--- config.mk ---
export PLATFORM = ihp-sg13g2
export DESIGN_NAME = mem_arbiter
export DESIGN_NICKNAME = d
export VERILOG_FILES = /design/src/rtl/cpu_types_pkg.sv /design/src/rtl/mem_arbiter_watchdog.sv /design/src/rtl/mem_arbiter.sv
export SDC_FILE = /design/constraint.sdc
export NUM_CORES = 1
export LEC_CHECK = 0
export ABC_AREA = 1
export BUFFER_PORTS_ARGS = -buffer_cell sg13g2_buf_2
export CAP_MARGIN = 20
export CORE_MARGIN = 20
export CORE_UTILIZATION = 35
export CTS_CLUSTER_DIAMETER = 30
export CTS_CLUSTER_SIZE = 4
export DETAILED_ROUTE_END_ITERATION = 10
export MAX_ROUTING_LAYER = Metal4
export PLACE_DENSITY = 0.94
export SYNTH_ARGS = -nofsm -noshare
export SYNTH_HDL_FRONTEND = slang
export SYNTH_SLANG_ARGS = --single-unit
--- constraint.sdc ---
create_clock -name CLK -period 1.1 [get_ports CLK]
set_input_delay 0.055 -clock CLK [delete_from_list [all_inputs] [get_ports CLK]]
set_output_delay 0.055 -clock CLK [all_outputs]
set_load 0.01 [all_outputs]
--- src/rtl/cpu_types_pkg.sv ---
// cpu_types_pkg: shared word, RAM status and memory-arbiter types
package cpu_types_pkg;

    typedef logic [31:0] word_t;

    typedef enum logic [1:0] {FREE, BUSY, ACCESS, ERROR} ramstate_t;

    typedef enum logic [1:0] {IDLE, IGNT, DGNT, ERR} arb_state_t;

    typedef enum logic {GNT_I, GNT_D} grant_t;

endpackage

--- src/rtl/mem_arbiter_watchdog.sv ---
// mem_watchdog: saturating stall counter that flags a RAM access exceeding TIMEOUT cycles
module mem_watchdog #(
    parameter int TIMEOUT = 255
) (
    input  logic CLK,
    input  logic nRST,
    input  logic count_en,
    input  logic clr,
    output logic expired
);

    localparam int CW = $clog2(TIMEOUT + 1);

    logic [CW-1:0] count;

    // expired looks one cycle ahead so the owner leaves on the edge that would reach TIMEOUT
    assign expired = count_en && (count >= CW'(TIMEOUT - 1));

    // Count stalled grant cycles, saturating at TIMEOUT
    always_ff @(posedge CLK or negedge nRST) begin
        if (!nRST)
            count <= '0;
        else if (clr)
            count <= '0;
        else if (count_en && count != CW'(TIMEOUT))
            count <= count + CW'(1);
    end

endmodule

--- src/rtl/mem_arbiter.sv ---
// mem_arbiter: alternating I/D arbiter driving a single-ported RAM with a hang watchdog
module mem_arbiter
    import cpu_types_pkg::*;
#(
    parameter int ADDR_W  = 32,
    parameter int DATA_W  = 32,
    parameter int TIMEOUT = 255
) (
    input  logic              CLK,
    input  logic              nRST,
    input  logic              iREN,
    input  logic [ADDR_W-1:0] iaddr,
    output logic              iwait,
    output logic [DATA_W-1:0] iload,
    input  logic              dREN,
    input  logic              dWEN,
    input  logic [ADDR_W-1:0] daddr,
    input  logic [DATA_W-1:0] dstore,
    output logic              dwait,
    output logic [DATA_W-1:0] dload,
    output logic              ramREN,
    output logic              ramWEN,
    output logic [ADDR_W-1:0] ramaddr,
    output logic [DATA_W-1:0] ramstore,
    input  logic [DATA_W-1:0] ramload,
    input  logic [1:0]        ramstate,
    output logic              mem_err
);

    arb_state_t state, state_next;
    grant_t     last_grant, last_next;
    ramstate_t  rs;
    logic       granted, access, expired, d_req;

    assign rs      = ramstate_t'(ramstate);
    assign granted = state == IGNT || state == DGNT;
    assign access  = rs == ACCESS;
    assign d_req   = dREN || dWEN;
    assign mem_err = state == ERR;

    mem_watchdog #(.TIMEOUT(TIMEOUT)) u_watchdog (
        .CLK      (CLK),
        .nRST     (nRST),
        .count_en (granted && !access),
        .clr      (!granted || access),
        .expired  (expired)
    );

    // FSM state and fairness history
    always_ff @(posedge CLK or negedge nRST) begin
        if (!nRST) begin
            state      <= IDLE;
            last_grant <= GNT_I;
        end else begin
            state      <= state_next;
            last_grant <= last_next;
        end
    end

    // Arbitration, RAM drive and cache handshake; a dropped request abandons the grant silently
    always_comb begin
        state_next = state;
        last_next  = last_grant;
        iwait      = 1'b1;
        dwait      = 1'b1;
        iload      = '0;
        dload      = '0;
        ramREN     = 1'b0;
        ramWEN     = 1'b0;
        ramaddr    = '0;
        ramstore   = '0;
        case (state)
            IDLE: begin
                if (d_req && (!iREN || last_grant == GNT_I))
                    state_next = DGNT;
                else if (iREN)
                    state_next = IGNT;
            end
            IGNT: begin
                ramaddr = iaddr;
                ramREN  = 1'b1;
                if (rs == ERROR)
                    state_next = ERR;
                else if (!iREN)
                    state_next = IDLE;
                else if (access) begin
                    iwait      = 1'b0;
                    iload      = ramload;
                    state_next = IDLE;
                    last_next  = GNT_I;
                end else if (expired)
                    state_next = ERR;
            end
            DGNT: begin
                ramaddr  = daddr;
                ramWEN   = dWEN;
                ramREN   = !dWEN;
                ramstore = dWEN ? dstore : '0;
                if (rs == ERROR)
                    state_next = ERR;
                else if (!d_req)
                    state_next = IDLE;
                else if (access) begin
                    dwait      = 1'b0;
                    dload      = dWEN ? '0 : ramload;
                    state_next = IDLE;
                    last_next  = GNT_D;
                end else if (expired)
                    state_next = ERR;
            end
            default: ;
        endcase
    end

endmodule

* Word-level counts from Yosys, hierarchy flattened
Index checks and enable logic that the tools add are counted.
** Operators by class
- $lt $le $gt $ge :: 1
- Reduce and logical (&&, ||, !) cells :: 18
- Mux-type cells :: 39
- Eq/ne operators :: 13
- Add/subtract/negate cells :: 1
- Bitwise logic cells :: 1
** Operators by type and width (count)
- $mux W32 :: 11
- $pmux W32 S2 :: 1
- $mux W2 :: 8
- $mux W8 :: 2
- $mux W1 :: 14
- $ne A2 B2 Y1 const B :: 6
- $add A8 B1 Y8 const B :: 1
- $eq A2 B2 Y1 const B :: 4
- $ge A8 B8 Y1 const B :: 1
- $ne A8 B8 Y1 const B :: 1
- $reduce_and A7 Y1 :: 1
- $pmux W2 S3 :: 1
- $logic_and A1 B1 Y1 :: 4
- $logic_not A1 Y1 :: 4
- $logic_or A1 B1 Y1 :: 4
- $pmux W1 S2 :: 2
- $reduce_bool A2 Y1 :: 2
- $ne A3 B3 Y1 const B :: 1
- $reduce_bool A3 Y1 :: 1
- $eq A2 B1 Y1 const B :: 1
- $logic_not A2 Y1 :: 1
- $reduce_and A2 Y1 :: 1
- $not A1 Y1 :: 1
** Word-level totals
- Register bits after elaboration :: 11
- Output and inout port bits :: 133

* Depth between registers and ports, before layout
Gate-level depths: netlist of run 1.
- Depth in word-level cells :: 9
- Gate-level depth with buffers :: 10
- Depth with buffers taken out :: 10

* Cells and area by module
A second synthesis of run 1 with hierarchy kept.
** Second synthesis, totals
- Cell total of the unflattened synthesis :: 363
- Area, all modules :: 3300.4 um^2
** By module, submodules not included
- mem_arbiter :: area an instance 2442.1 um^2, cells an instance 300, times used 1, seq. area each 147.0 um^2
- mem_watchdog :: area an instance 858.2 um^2, cells an instance 63, times used 1, seq. area each 391.9 um^2

* Worst setup path before layout of run 1
Ideal clock, no wire load.
- Kind :: reg2reg
- Start :: register state[0]
- End :: register u_watchdog.count[5]
- Setup time :: 0.125 ns
- Slack :: 0.185 ns
- Stages on the path, launching flop included :: 7
- Arrival time :: 0.790 ns
- Path through :: dfrbpq_1 xnor2_1 nor2_2 nand3_1 buf_4 nor2b_1 nor3_2
** Between the ends
- Cells in the longest elaborated chain, start to end :: 5
- Elaborated cells on any way between the ends :: 9
- Classes of those cells :: eq/ne: 2; mux: 1; reduce/logical: 6
** Ends and longest elaborated chain
- start: declaration :: RTL line mem_arbiter.sv:30 : arb_state_t state, state_next;
- start signal: assignment :: RTL line mem_arbiter.sv:55 : state <= state_next;
- $eq A2 B1 Y1 or $eq A2 B2 Y1 (tied branches) :: RTL line mem_arbiter.sv:36 : assign granted = state == IGNT || state == DGNT;
- $logic_or A1 B1 Y1 (*) :: RTL line mem_arbiter.sv:36
- $logic_not A1 Y1 or $logic_and A1 B1 Y1 (tied branches) :: RTL line mem_arbiter.sv:45, mem_arbiter.sv:44
- $logic_or A1 B1 Y1 or $logic_and A1 B1 Y1 (tied branches) :: RTL line mem_arbiter.sv:45, mem_arbiter_watchdog.sv:25
- $mux W8 or $reduce_bool A2 Y1 (tied branches)
- end signal: assignment :: RTL line mem_arbiter_watchdog.sv:26 : count <= count + CW'(1);
- end: declaration :: RTL line mem_arbiter_watchdog.sv:14 : logic [CW-1:0] count;
Every way passes the cells marked *; elsewhere a longest branch is shown, timed or not.
A chain may end at the register's enable or synchronous reset.

* Worst setup path after layout of run 1
- Start :: register state[1]
- End :: output dload[22]
** Between the ends
- Cells in the longest elaborated chain, start to end :: 2
** Ends and longest elaborated chain
- $eq A2 B2 Y1 :: RTL line mem_arbiter.sv:72 : case (state)
- $mux W32 :: RTL line mem_arbiter.sv:72
- end: declaration :: RTL line mem_arbiter.sv:20 : output logic [DATA_W-1:0] dload,
Every way passes these cells.

==> impl_metrics.json, run 1 <==
{
  "run_status": "complete, but fails checks",
  "violations": "negative setup slack",
  "post_route_cells_drive_above_1_share_pct": 63.7,
  "grt_pass1_vias": 3332,
  "nets_final": 808,
  "drt_first_iter_violations": 406,
  "layout_common_cells": "sg13g2_buf_2 (277), sg13g2_inv_1 (80), sg13g2_nor2_2 (61)",
  "reg2regPathDepth": 6,
  "routed_wire_length_per_instance_um": 32.4,
  "io_pins": 268,
  "max_freq_mhz": 805,
  "netSwitchingFraction_pct": 21.0,
  "drv_cap": 0,
  "clock_sinks": 11,
  "report.final.hold_viol_count": 0,
  "setup_repair_after_global_routing_missed_its_margin": "yes",
  "timing.final.crit_period_ns": 1.24,
  "drt_wl_total_um": 21800,
  "critical_path_peak_fanout": 7,
  "worstMarginPinSlew_ns": 0.220,
  "worst_setup_hold_path_clk_slew_ns": 0.05,
  "cts_htree_levels": 1,
  "number_of_buffers_and_inverters_on_the_critical_path": 4,
  "grt_first_pass_wirelength_um": 26500,
  "layout.core_utilization_pct": 83.4,
  "sequential_element_share_of_the_synthesized_area_pct": 17.4,
  "critPathRequiredTime_ns": 1.04,
  "grt_antenna_before_repair": 0,
  "critical_path.reg2reg.startpoint": "state[1]",
  "grt.overflow.total": 0,
  "detailroute.via_count": 3793,
  "place.port_buffers": 267,
  "comb_power_share_pct": 28.5,
  "final_setup_viols": 110,
  "crit_type": "flip-flop to output port",
  "fin_ws_ns": -0.142,
  "post-route-drc-count": 0,
  "floorplan.die.width_um": 134,
  "final_common_cell": "sg13g2_buf_2",
  "cp_top_family": "simple AND/OR/NAND/NOR gates",
  "switching_power_uw": 212,
  "hold-worst-slack_ns": 0.0945,
  "critPathCapture": "dload[22]",
  "global_route.usage.total_pct": 19.3,
  "cts_tree": "done",
  "post_synthesis_cells": 335,
  "finalWeightedCongestion": 0.864,
  "grt_start_max_net_pins": 9,
  "power_report.internal_total_uw": 795,
  "clock_skew_ns": 0.00540,
  "critical-path-top-cell-by-count": "sg13g2_nor2_2",
  "max_fanout_violation_count": 0,
  "syn_nets": 470,
  "insertion_delay_ns": 0.17,
  "drt.antenna.violating_nets": 0,
  "timing.critical_path.from": "state[1]",
  "yosysWarnings": 1,
  "cp.depth": 9,
  "reg2reg_setup_slack_ns": -0.04,
  "p_leak_uw": 0.186,
  "total_power_divided_by_cell_area_nw_per_um2": 142,
  "detail_route.vias_per_cell": 5.64,
  "timing.hold.worst.class": "input pin to flip-flop",
  "setup.worst_path.end_class": "output port",
  "core.rowCount": 24,
  "area_delta_synth_final_pct": 128,
  "final_min_period_over_clock_period_pct": 113,
  "sequentialPowerShare_pct": 52.0,
  "ys_ff_latch": 11,
  "detailed_place_hpwl_um": 14100,
  "critical_path.max_stage_delay_ns": 0.21,
  "irDropWorstVdd_uv": 972,
  "nWellTaps": 0,
  "timing.max_slew.rel_slack_pct": 91.2,
  "antenna_cells": 0,
  "postSynthAreaPerCell_um2": 9.27,
  "power.share.clock_pct": 19.5,
  "final-max-slew-violation-count": 0,
  "netlist_area_um2": 3100,
  "floorplan.core_area_um2": 8490,
  "worstReg2RegEnd": "u_watchdog.count[0]",
  "numCtsBuffers": 3,
  "timing.critical_path.from_type": "flip-flop",
  "cts-root-to-sink-buffers": 2,
  "detailedRoute.firstPassIterationCount": 4,
  "synthDistinctLibCells": 19,
  "die_y_um": 134,
  "timing.critical_path.cells": "inv_4, nor2_2, nand2_2, nor2_2, nand2_2, buf_8, buf_1, nor2_2, buf_2",
  "start_util_pct": 36.6,
  "timing.critical_path.slowest_stage_cell": "sg13g2_dfrbpq_2",
  "cts_root_buffer": "sg13g2_buf_4",
  "die_area_um2": 18000,
  "worstPathArrival_ns": 1.19
}
==> routing by layer <==
metal | track usage [%] | wire length, um | vias to the layer above
Metal4 | 1.62 | 2660 | 0
Metal3 | 20.3 | 9150 | 375
Metal2 | 35.6 | 9960 | 1764
Metal1 | - | - | 1654
Metal5 | - | 0 | -
==> timing repair <==
| action | in CTS | in global routing |
|---|---|---|
| endpoints found under the setup margin | 122 | 139 |
| pin swaps | 5 | 13 |
| hold buffers | 0 | 0 |
| setup buffers | 47 | 16 |
| resized for setup | 71 | 90 |
==> power groups by stage <==
stage,Sequential [uW],Combinational (uW),Clock (uW)
floorplan,530,68.0,0
global placement,530,229,0
CTS,524,244,195
finish,524,287,196
global route,523,302,209
detailed placement,530,238,0
==> how the worst min path moves through the flow <==
stage | start | depth (start not counted) | to | slack (ns)
floorplan | nRST | 0 | last_grant | 0.15
global placement | ramstate[1] | 3 | last_grant | 0.26
detailed placement | ramstate[1] | 3 | last_grant | 0.26
CTS | ramstate[1] | 3 | last_grant | 0.07
global route | ramstate[1] | 3 | last_grant | 0.10
finish | ramstate[1] | 3 | last_grant | 0.09
==> registers in the layout, indices dropped and copies added, names as in the netlist <==
signal / count
last_grant: 1
u_watchdog.count: 8
state: 2
==> worst reg2reg max path, stage by stage, from the launching register on <==
cell             delay (ns)
sg13g2_dfrbpq_2        0.21
sg13g2_buf_1           0.09
sg13g2_xnor2_1         0.14
sg13g2_nor2_2          0.14
sg13g2_nand3_1         0.20
sg13g2_buf_2           0.15
sg13g2_o21ai_1         0.06
==> synthesized netlist by cell type <==
master	instances	area, um2
sg13g2_a21oi_1	4	36.3
sg13g2_xor2_1	1	14.5
sg13g2_buf_4	4	58.1
sg13g2_nor2b_1	34	308
sg13g2_nand2_1	54	392
sg13g2_dfrbpq_1	11	539
sg13g2_nand2_2	1	10.9
sg13g2_xnor2_1	3	43.5
sg13g2_buf_1	6	43.5
sg13g2_a22oi_1	3	32.5
sg13g2_nor2_2	33	359
sg13g2_nor3_2	1	16.3
sg13g2_inv_1	84	457
sg13g2_nor2_1	43	312
sg13g2_inv_2	2	14.5
sg13g2_buf_2	6	54.4
sg13g2_nand3_1	2	18.1
sg13g2_nand4_1	2	21.8
sg13g2_o21ai_1	41	372
==> layout make-up <==
cell class                      instances  area, um2
Sequential cell                        11        543
Timing Repair Buffer                  349       3790
Inverter                               86        503
Fill cell                             272       1410
Clock inverter                          1       5.44
Clock buffer                            3       43.5
Multi-Input combinational cell        222       2190
==> logic make-up (layout without fill, tap and decap cells) <==
family          count (synthesis)  in the layout  synth area share (%)
flops                          11             11                  17.4
compound gates                 48             48                  14.2
xor+xnor                        4              4                  1.87
buf+inv                       102            439                  20.2
simple gates                  170            170                  46.3
==> through the flow <==
step	worst slack, ns	total power, uW	area [um2]	cells	setup TNS (ns)
after CTS	-0.0459	963	6480	666	-1.15
after detailed placement	-0.00631	768	5660	615	-0.00911
after global routing	-0.201	1030	7080	672	-14.08
final	-0.142	1010	7080	672	-7.54
after global placement	0.0635	759	5660	615	0
after floorplan	0.185	598	3100	335	0
No activity file was read; power rests on OpenSTA's default activity.
==> inputs of run 2 (changes only) <==
Settings changed: CORE_UTILIZATION 35 to 37, PLACE_DENSITY 0.94 to 0.95.
Clock period 1.1 ns to 1.5 ns, I/O delays scaled along.
==> impl_metrics.json, run 2 (same netlist as run 1, synthesis figures left out) <==
{
  "run_status": "finished, final reports clean",
  "fin_area_um2": 5610,
  "final_setup_viols": 0,
  "worstPathArrival_ns": 1.29,
  "switching_power_uw": 127,
  "global_route.usage.total_pct": 15.9,
  "routed_wire_length_per_instance_um": 24.7,
  "timing.critical_path.slowest_stage_cell": "sg13g2_dfrbpq_1",
  "worstMarginPinSlew_ns": 0.222,
  "fillers": 412,
  "final_common_cell": "sg13g2_buf_2",
  "total_power_divided_by_cell_area_nw_per_um2": 125,
  "cts-root-to-sink-buffers": 2,
  "nWellTaps": 0,
  "place.port_buffers": 267,
  "p_leak_uw": 0.191,
  "fin_tns_setup_ns": 0,
  "ctsHoldBuffers": 0,
  "floorplan.core_area_um2": 7930,
  "largest_reg_flops": 8,
  "leading_registers_by_flop_count": "u_watchdog.count x8, state x2, last_grant x1",
  "timing.critical_path.from_type": "flip-flop",
  "finalWeightedCongestion": 0.862,
  "post_cts_resize_count": 0,
  "critPathRequiredTime_ns": 1.42,
  "sequentialPowerShare_pct": 54.8,
  "netSwitchingFraction_pct": 18.1,
  "grt_antenna_before_repair": 0,
  "detailroute.via_count": 2916,
  "grt_start_max_net_pins": 9,
  "post_route_cells_drive_above_1_share_pct": 50.0,
  "power.share.clock_pct": 19.9,
  "power_report.internal_total_uw": 573,
  "final-max-slew-violation-count": 0,
  "timing.max_slew.rel_slack_pct": 91.2,
  "start_util_pct": 39.2,
  "top_register": "u_watchdog.count",
  "cts_htree_levels": 1,
  "cts_tree": "done",
  "drt.antenna.violating_nets": 0,
  "antenna_cells": 0,
  "critical_path.max_stage_delay_ns": 0.23,
  "timing.final.crit_period_ns": 1.36,
  "detail_route.vias_per_cell": 4.73,
  "grt.overflow.total": 0,
  "detailedRoute.firstPassIterationCount": 4,
  "report.final.hold_viol_count": 0,
  "drt_wl_total_um": 15200,
  "layout.core_utilization_pct": 70.8,
  "critical_path_peak_fanout": 8,
  "final_min_period_over_clock_period_pct": 90.7,
  "timing.critical_path.cells": "inv_1, nor2_1, nand2_1, nor2_1, inv_2, buf_1, nor2_1, buf_2",
  "area_delta_synth_final_pct": 80.7,
  "comb_power_share_pct": 25.2,
  "setup.worst_path.end_class": "output port",
  "hold-worst-slack_ns": 0.0936,
  "irDropWorstVdd_uv": 1190,
  "clock_sinks": 11,
  "detailed_place_hpwl_um": 14100,
  "core.rowCount": 23,
  "postPlaceCellArea_um2": 5560,
  "grt_pass1_vias": 2899,
  "post-route-drc-count": 0,
  "worst_setup_hold_path_clk_slew_ns": 0.04,
  "floorplan.die.width_um": 132,
  "numCtsBuffers": 3,
  "max_fanout_violation_count": 0,
  "reg2reg_setup_slack_ns": 0.38,
  "insertion_delay_ns": 0.17,
  "io_pins": 268,
  "crit_type": "flip-flop to output port",
  "nets_final": 752,
  "max_freq_mhz": 735,
  "p_total_uw": 700,
  "critical-path-top-cell-by-count": "sg13g2_nor2_1",
  "timing.hold.worst.class": "input pin to asynchronous set/reset pin",
  "drv_cap": 0,
  "clock_skew_ns": 0.000937,
  "grt_first_pass_wirelength_um": 21600,
  "layout_common_cells": "sg13g2_buf_2 (268), sg13g2_inv_1 (85), sg13g2_nand2_1 (54)",
  "die_y_um": 132,
  "setup_repair_after_global_routing_missed_its_margin": "no",
  "drt_first_iter_violations": 135,
  "number_of_buffers_added_for_setup_after_cts": 0,
  "die_area_um2": 17300,
  "cts_root_buffer": "sg13g2_buf_4"
}
## run 2: stage by stage
stage,setup WS (ns),instances
2_1_floorplan,0.585,335
3_3_place_gp,0.394,612
3_5_place_dp,0.342,612
4_1_cts,0.145,616
5_1_grt,0.00992,616
6_report,0.139,616
## run 2: power groups by stage
stage | clock network (uW) | logic (uW) | registers (uW)
3_5_place_dp | 0 | 175 | 389
3_3_place_gp | 0 | 167 | 389
6_report | 139 | 177 | 384
4_1_cts | 143 | 175 | 384
5_1_grt | 150 | 190 | 383
2_1_floorplan | 0 | 49.9 | 389
## run 2: worst paths after layout
check | start | end | depth (start not counted)
max in group asynchronous | nRST | u_watchdog.count[4] | 2
worst min-delay path | nRST | u_watchdog.count[7] | 1
worst max-delay path | state[0] | iload[18] | 8
worst max register to register | state[0] | u_watchdog.count[3] | 5
min in group CLK | ramstate[1] | last_grant | 3
worst min register to register | u_watchdog.count[6] | u_watchdog.count[6] | 2
## run 2: final cells by class
class | instances | area [um2] | area share [%]
Sequential cell | 11 | 539 | 9.61
Clock buffer | 3 | 43.5 | 0.776
Timing Repair Buffer | 293 | 2610 | 46.6
Inverter | 86 | 472 | 8.41
Multi-Input combinational cell | 222 | 1940 | 34.5
Clock inverter | 1 | 5.44 | 0.0970
## run 2: per-layer routing
| metal | up-vias | global-route usage, % | routed length [um] |
|---|---|---|---|
| Metal5 | - | - | 0 |
| Metal4 | 0 | 0 | 308 |
| Metal2 | 1306 | 27.8 | 7530 |
| Metal3 | 69 | 18.9 | 7380 |
| Metal1 | 1541 | - | - |
## run 2: critical path: cells and delay by family, from the launching register on
family | cells | cell delay [ns]
buffers and inverters | 4 | 0.46
AND/OR/NAND/NOR | 4 | 0.44
flip-flops | 1 | 0.23
==> inputs of run 3 (changes only) <==
Settings changed: CORE_UTILIZATION 37 to 38, CTS_BUF_LIST set to sg13g2_buf_8.
==> impl_metrics.json, run 3 (same netlist as run 1, synthesis figures left out) <==
{
  "post_route_cells_drive_above_1_share_pct": 49.9,
  "numCtsBuffers": 3,
  "io_pins": 268,
  "die_area_um2": 17000,
  "p_leak_uw": 0.188,
  "grt_first_pass_wirelength_um": 21800,
  "drt_wl_total_um": 15300,
  "critical_path_peak_fanout": 8,
  "routed_wire_length_per_instance_um": 24.9,
  "detailed_place_hpwl_um": 14200,
  "worstHoldPathCells": 3,
  "worstMarginPinSlew_ns": 0.228,
  "final_setup_viols": 0,
  "final_common_cell": "sg13g2_buf_2",
  "crit_type": "flip-flop to output port",
  "run_status": "finished, final reports clean",
  "timing.max_slew.rel_slack_pct": 90.9,
  "timing.critical_path.from_type": "flip-flop",
  "grt_start_max_net_pins": 9,
  "leading_registers_by_flop_count": "u_watchdog.count x8, state x2, last_grant x1",
  "area_delta_synth_final_pct": 81.3,
  "top_register": "u_watchdog.count",
  "reg2regPathDepth": 5,
  "route.metal3.wl_um": 7440,
  "cts_root_buffer": "sg13g2_buf_8",
  "multi_input_area_um2": 1940,
  "clock_sinks": 11,
  "drt.antenna.violating_nets": 0,
  "timing.final.crit_period_ns": 1.31,
  "report.final.hold_viol_count": 0,
  "insertion_delay_ns": 0.12,
  "global_route.usage.total_pct": 16.4,
  "ctsHoldBuffers": 0,
  "detail_route.vias_per_cell": 4.78,
  "metal4_wirelength_um": 648,
  "cts_tree": "done",
  "place.port_buffers": 267,
  "timing.critical_path.from": "state[1]",
  "timing.hold.worst.class": "input pin to flip-flop",
  "fillers": 385,
  "floorplan.die.width_um": 130,
  "drt_first_iter_violations": 145,
  "postPlaceCellArea_um2": 5550,
  "setup.worst_path.end_class": "output port",
  "routedLengthmetal2_um": 7210,
  "number_of_buffers_added_for_setup_after_cts": 0,
  "drv_cap": 0,
  "irDropWorstVdd_uv": 2150,
  "register_area_um2": 539,
  "detailroute.via_count": 2939,
  "fin_ws_ns": 0.191,
  "layout_common_cells": "sg13g2_buf_2 (267), sg13g2_inv_1 (85), sg13g2_nand2_1 (54)",
  "cts_htree_levels": 1,
  "die_y_um": 130,
  "grt_pass1_vias": 2777,
  "worstPathArrival_ns": 1.23,
  "setup_repair_after_global_routing_missed_its_margin": "no",
  "fin_tns_setup_ns": 0,
  "total_power_divided_by_cell_area_nw_per_um2": 139,
  "grt_antenna_before_repair": 0,
  "max_fanout_violation_count": 0,
  "critPathRequiredTime_ns": 1.42,
  "largest_reg_flops": 8,
  "cts-root-to-sink-buffers": 2,
  "clock_skew_ns": 0.000618,
  "finalWeightedCongestion": 0.877,
  "antenna_cells": 0,
  "worst_setup_hold_path_clk_slew_ns": 0.03,
  "fin_area_um2": 5630,
  "place_worst_setup_slack_ns": 0.350,
  "grt.overflow.total": 0,
  "core.rowCount": 23,
  "final_min_period_over_clock_period_pct": 87.3,
  "nets_final": 751,
  "min_from": "ramstate[1]",
  "max_freq_mhz": 764,
  "critical_path.reg2reg.startpoint": "state[0]",
  "hold-worst-slack_ns": 0.154,
  "post_cts_resize_count": 0,
  "start_util_pct": 39.8,
  "post-route-drc-count": 0,
  "final-max-slew-violation-count": 0,
  "nWellTaps": 0,
  "detailedRoute.firstPassIterationCount": 4,
  "floorplan.core_area_um2": 7800
}
[run 3: routing by layer]
| layer | part of all wire, % | track usage [%] | vias up |
|---|---|---|---|
| Metal5 | 0 | - | - |
| Metal2 | 47 | 28.3 | 1277 |
| Metal4 | 4.2 | 0.413 | 0 |
| Metal1 | - | - | 1541 |
| Metal3 | 49 | 19.5 | 121 |
[run 3: layout make-up]
type | count | area share (%)
multi-input cells | 222 | 34.4
clock buffers | 3 | 1.26
clock inverters | 1 | 0.0967
flip-flops and latches | 11 | 9.57
repair buffers | 292 | 46.3
inverters | 86 | 8.38
[run 3: power by group]
part / switching [uW] / internal, uW / total, uW
Clock: 73.7 / 149 / 223
Combinational: 62.3 / 114 / 176
Sequential: 0 / 385 / 385
[run 3: worst max-delay path, cell delays in order (launching register included)]
cell and delay (ns):
sg13g2_dfrbpq_1 0.22, sg13g2_inv_2 0.06, sg13g2_nor2_2 0.09, sg13g2_nand2_1 0.09
sg13g2_nor2_1 0.11, sg13g2_nand2_2 0.15, sg13g2_buf_1 0.22, sg13g2_nor2_2 0.09
sg13g2_buf_2 0.10
[run 3: worst paths after layout]
check | endpoint | slack [ns]
worst min register to register | u_watchdog.count[6] | 0.30
worst max-delay path | dload[2] | 0.19
min in group asynchronous | u_watchdog.count[5] | 0.17
worst max register to register | u_watchdog.count[5] | 0.38
max in group asynchronous | state[1] | 1.10
worst min-delay path | last_grant | 0.15
[run 3: through the flow]
| step | std cells | power (uW) | util, % |
|---|---|---|---|
| global placement | 611 | 557 | 71.1 |
| floorplan | 335 | 439 | - |
| finish | 615 | 784 | 72.1 |
| detailed placement | 611 | 563 | 71.1 |
| CTS | 615 | 787 | 72.1 |
| global route | 615 | 812 | 72.1 |
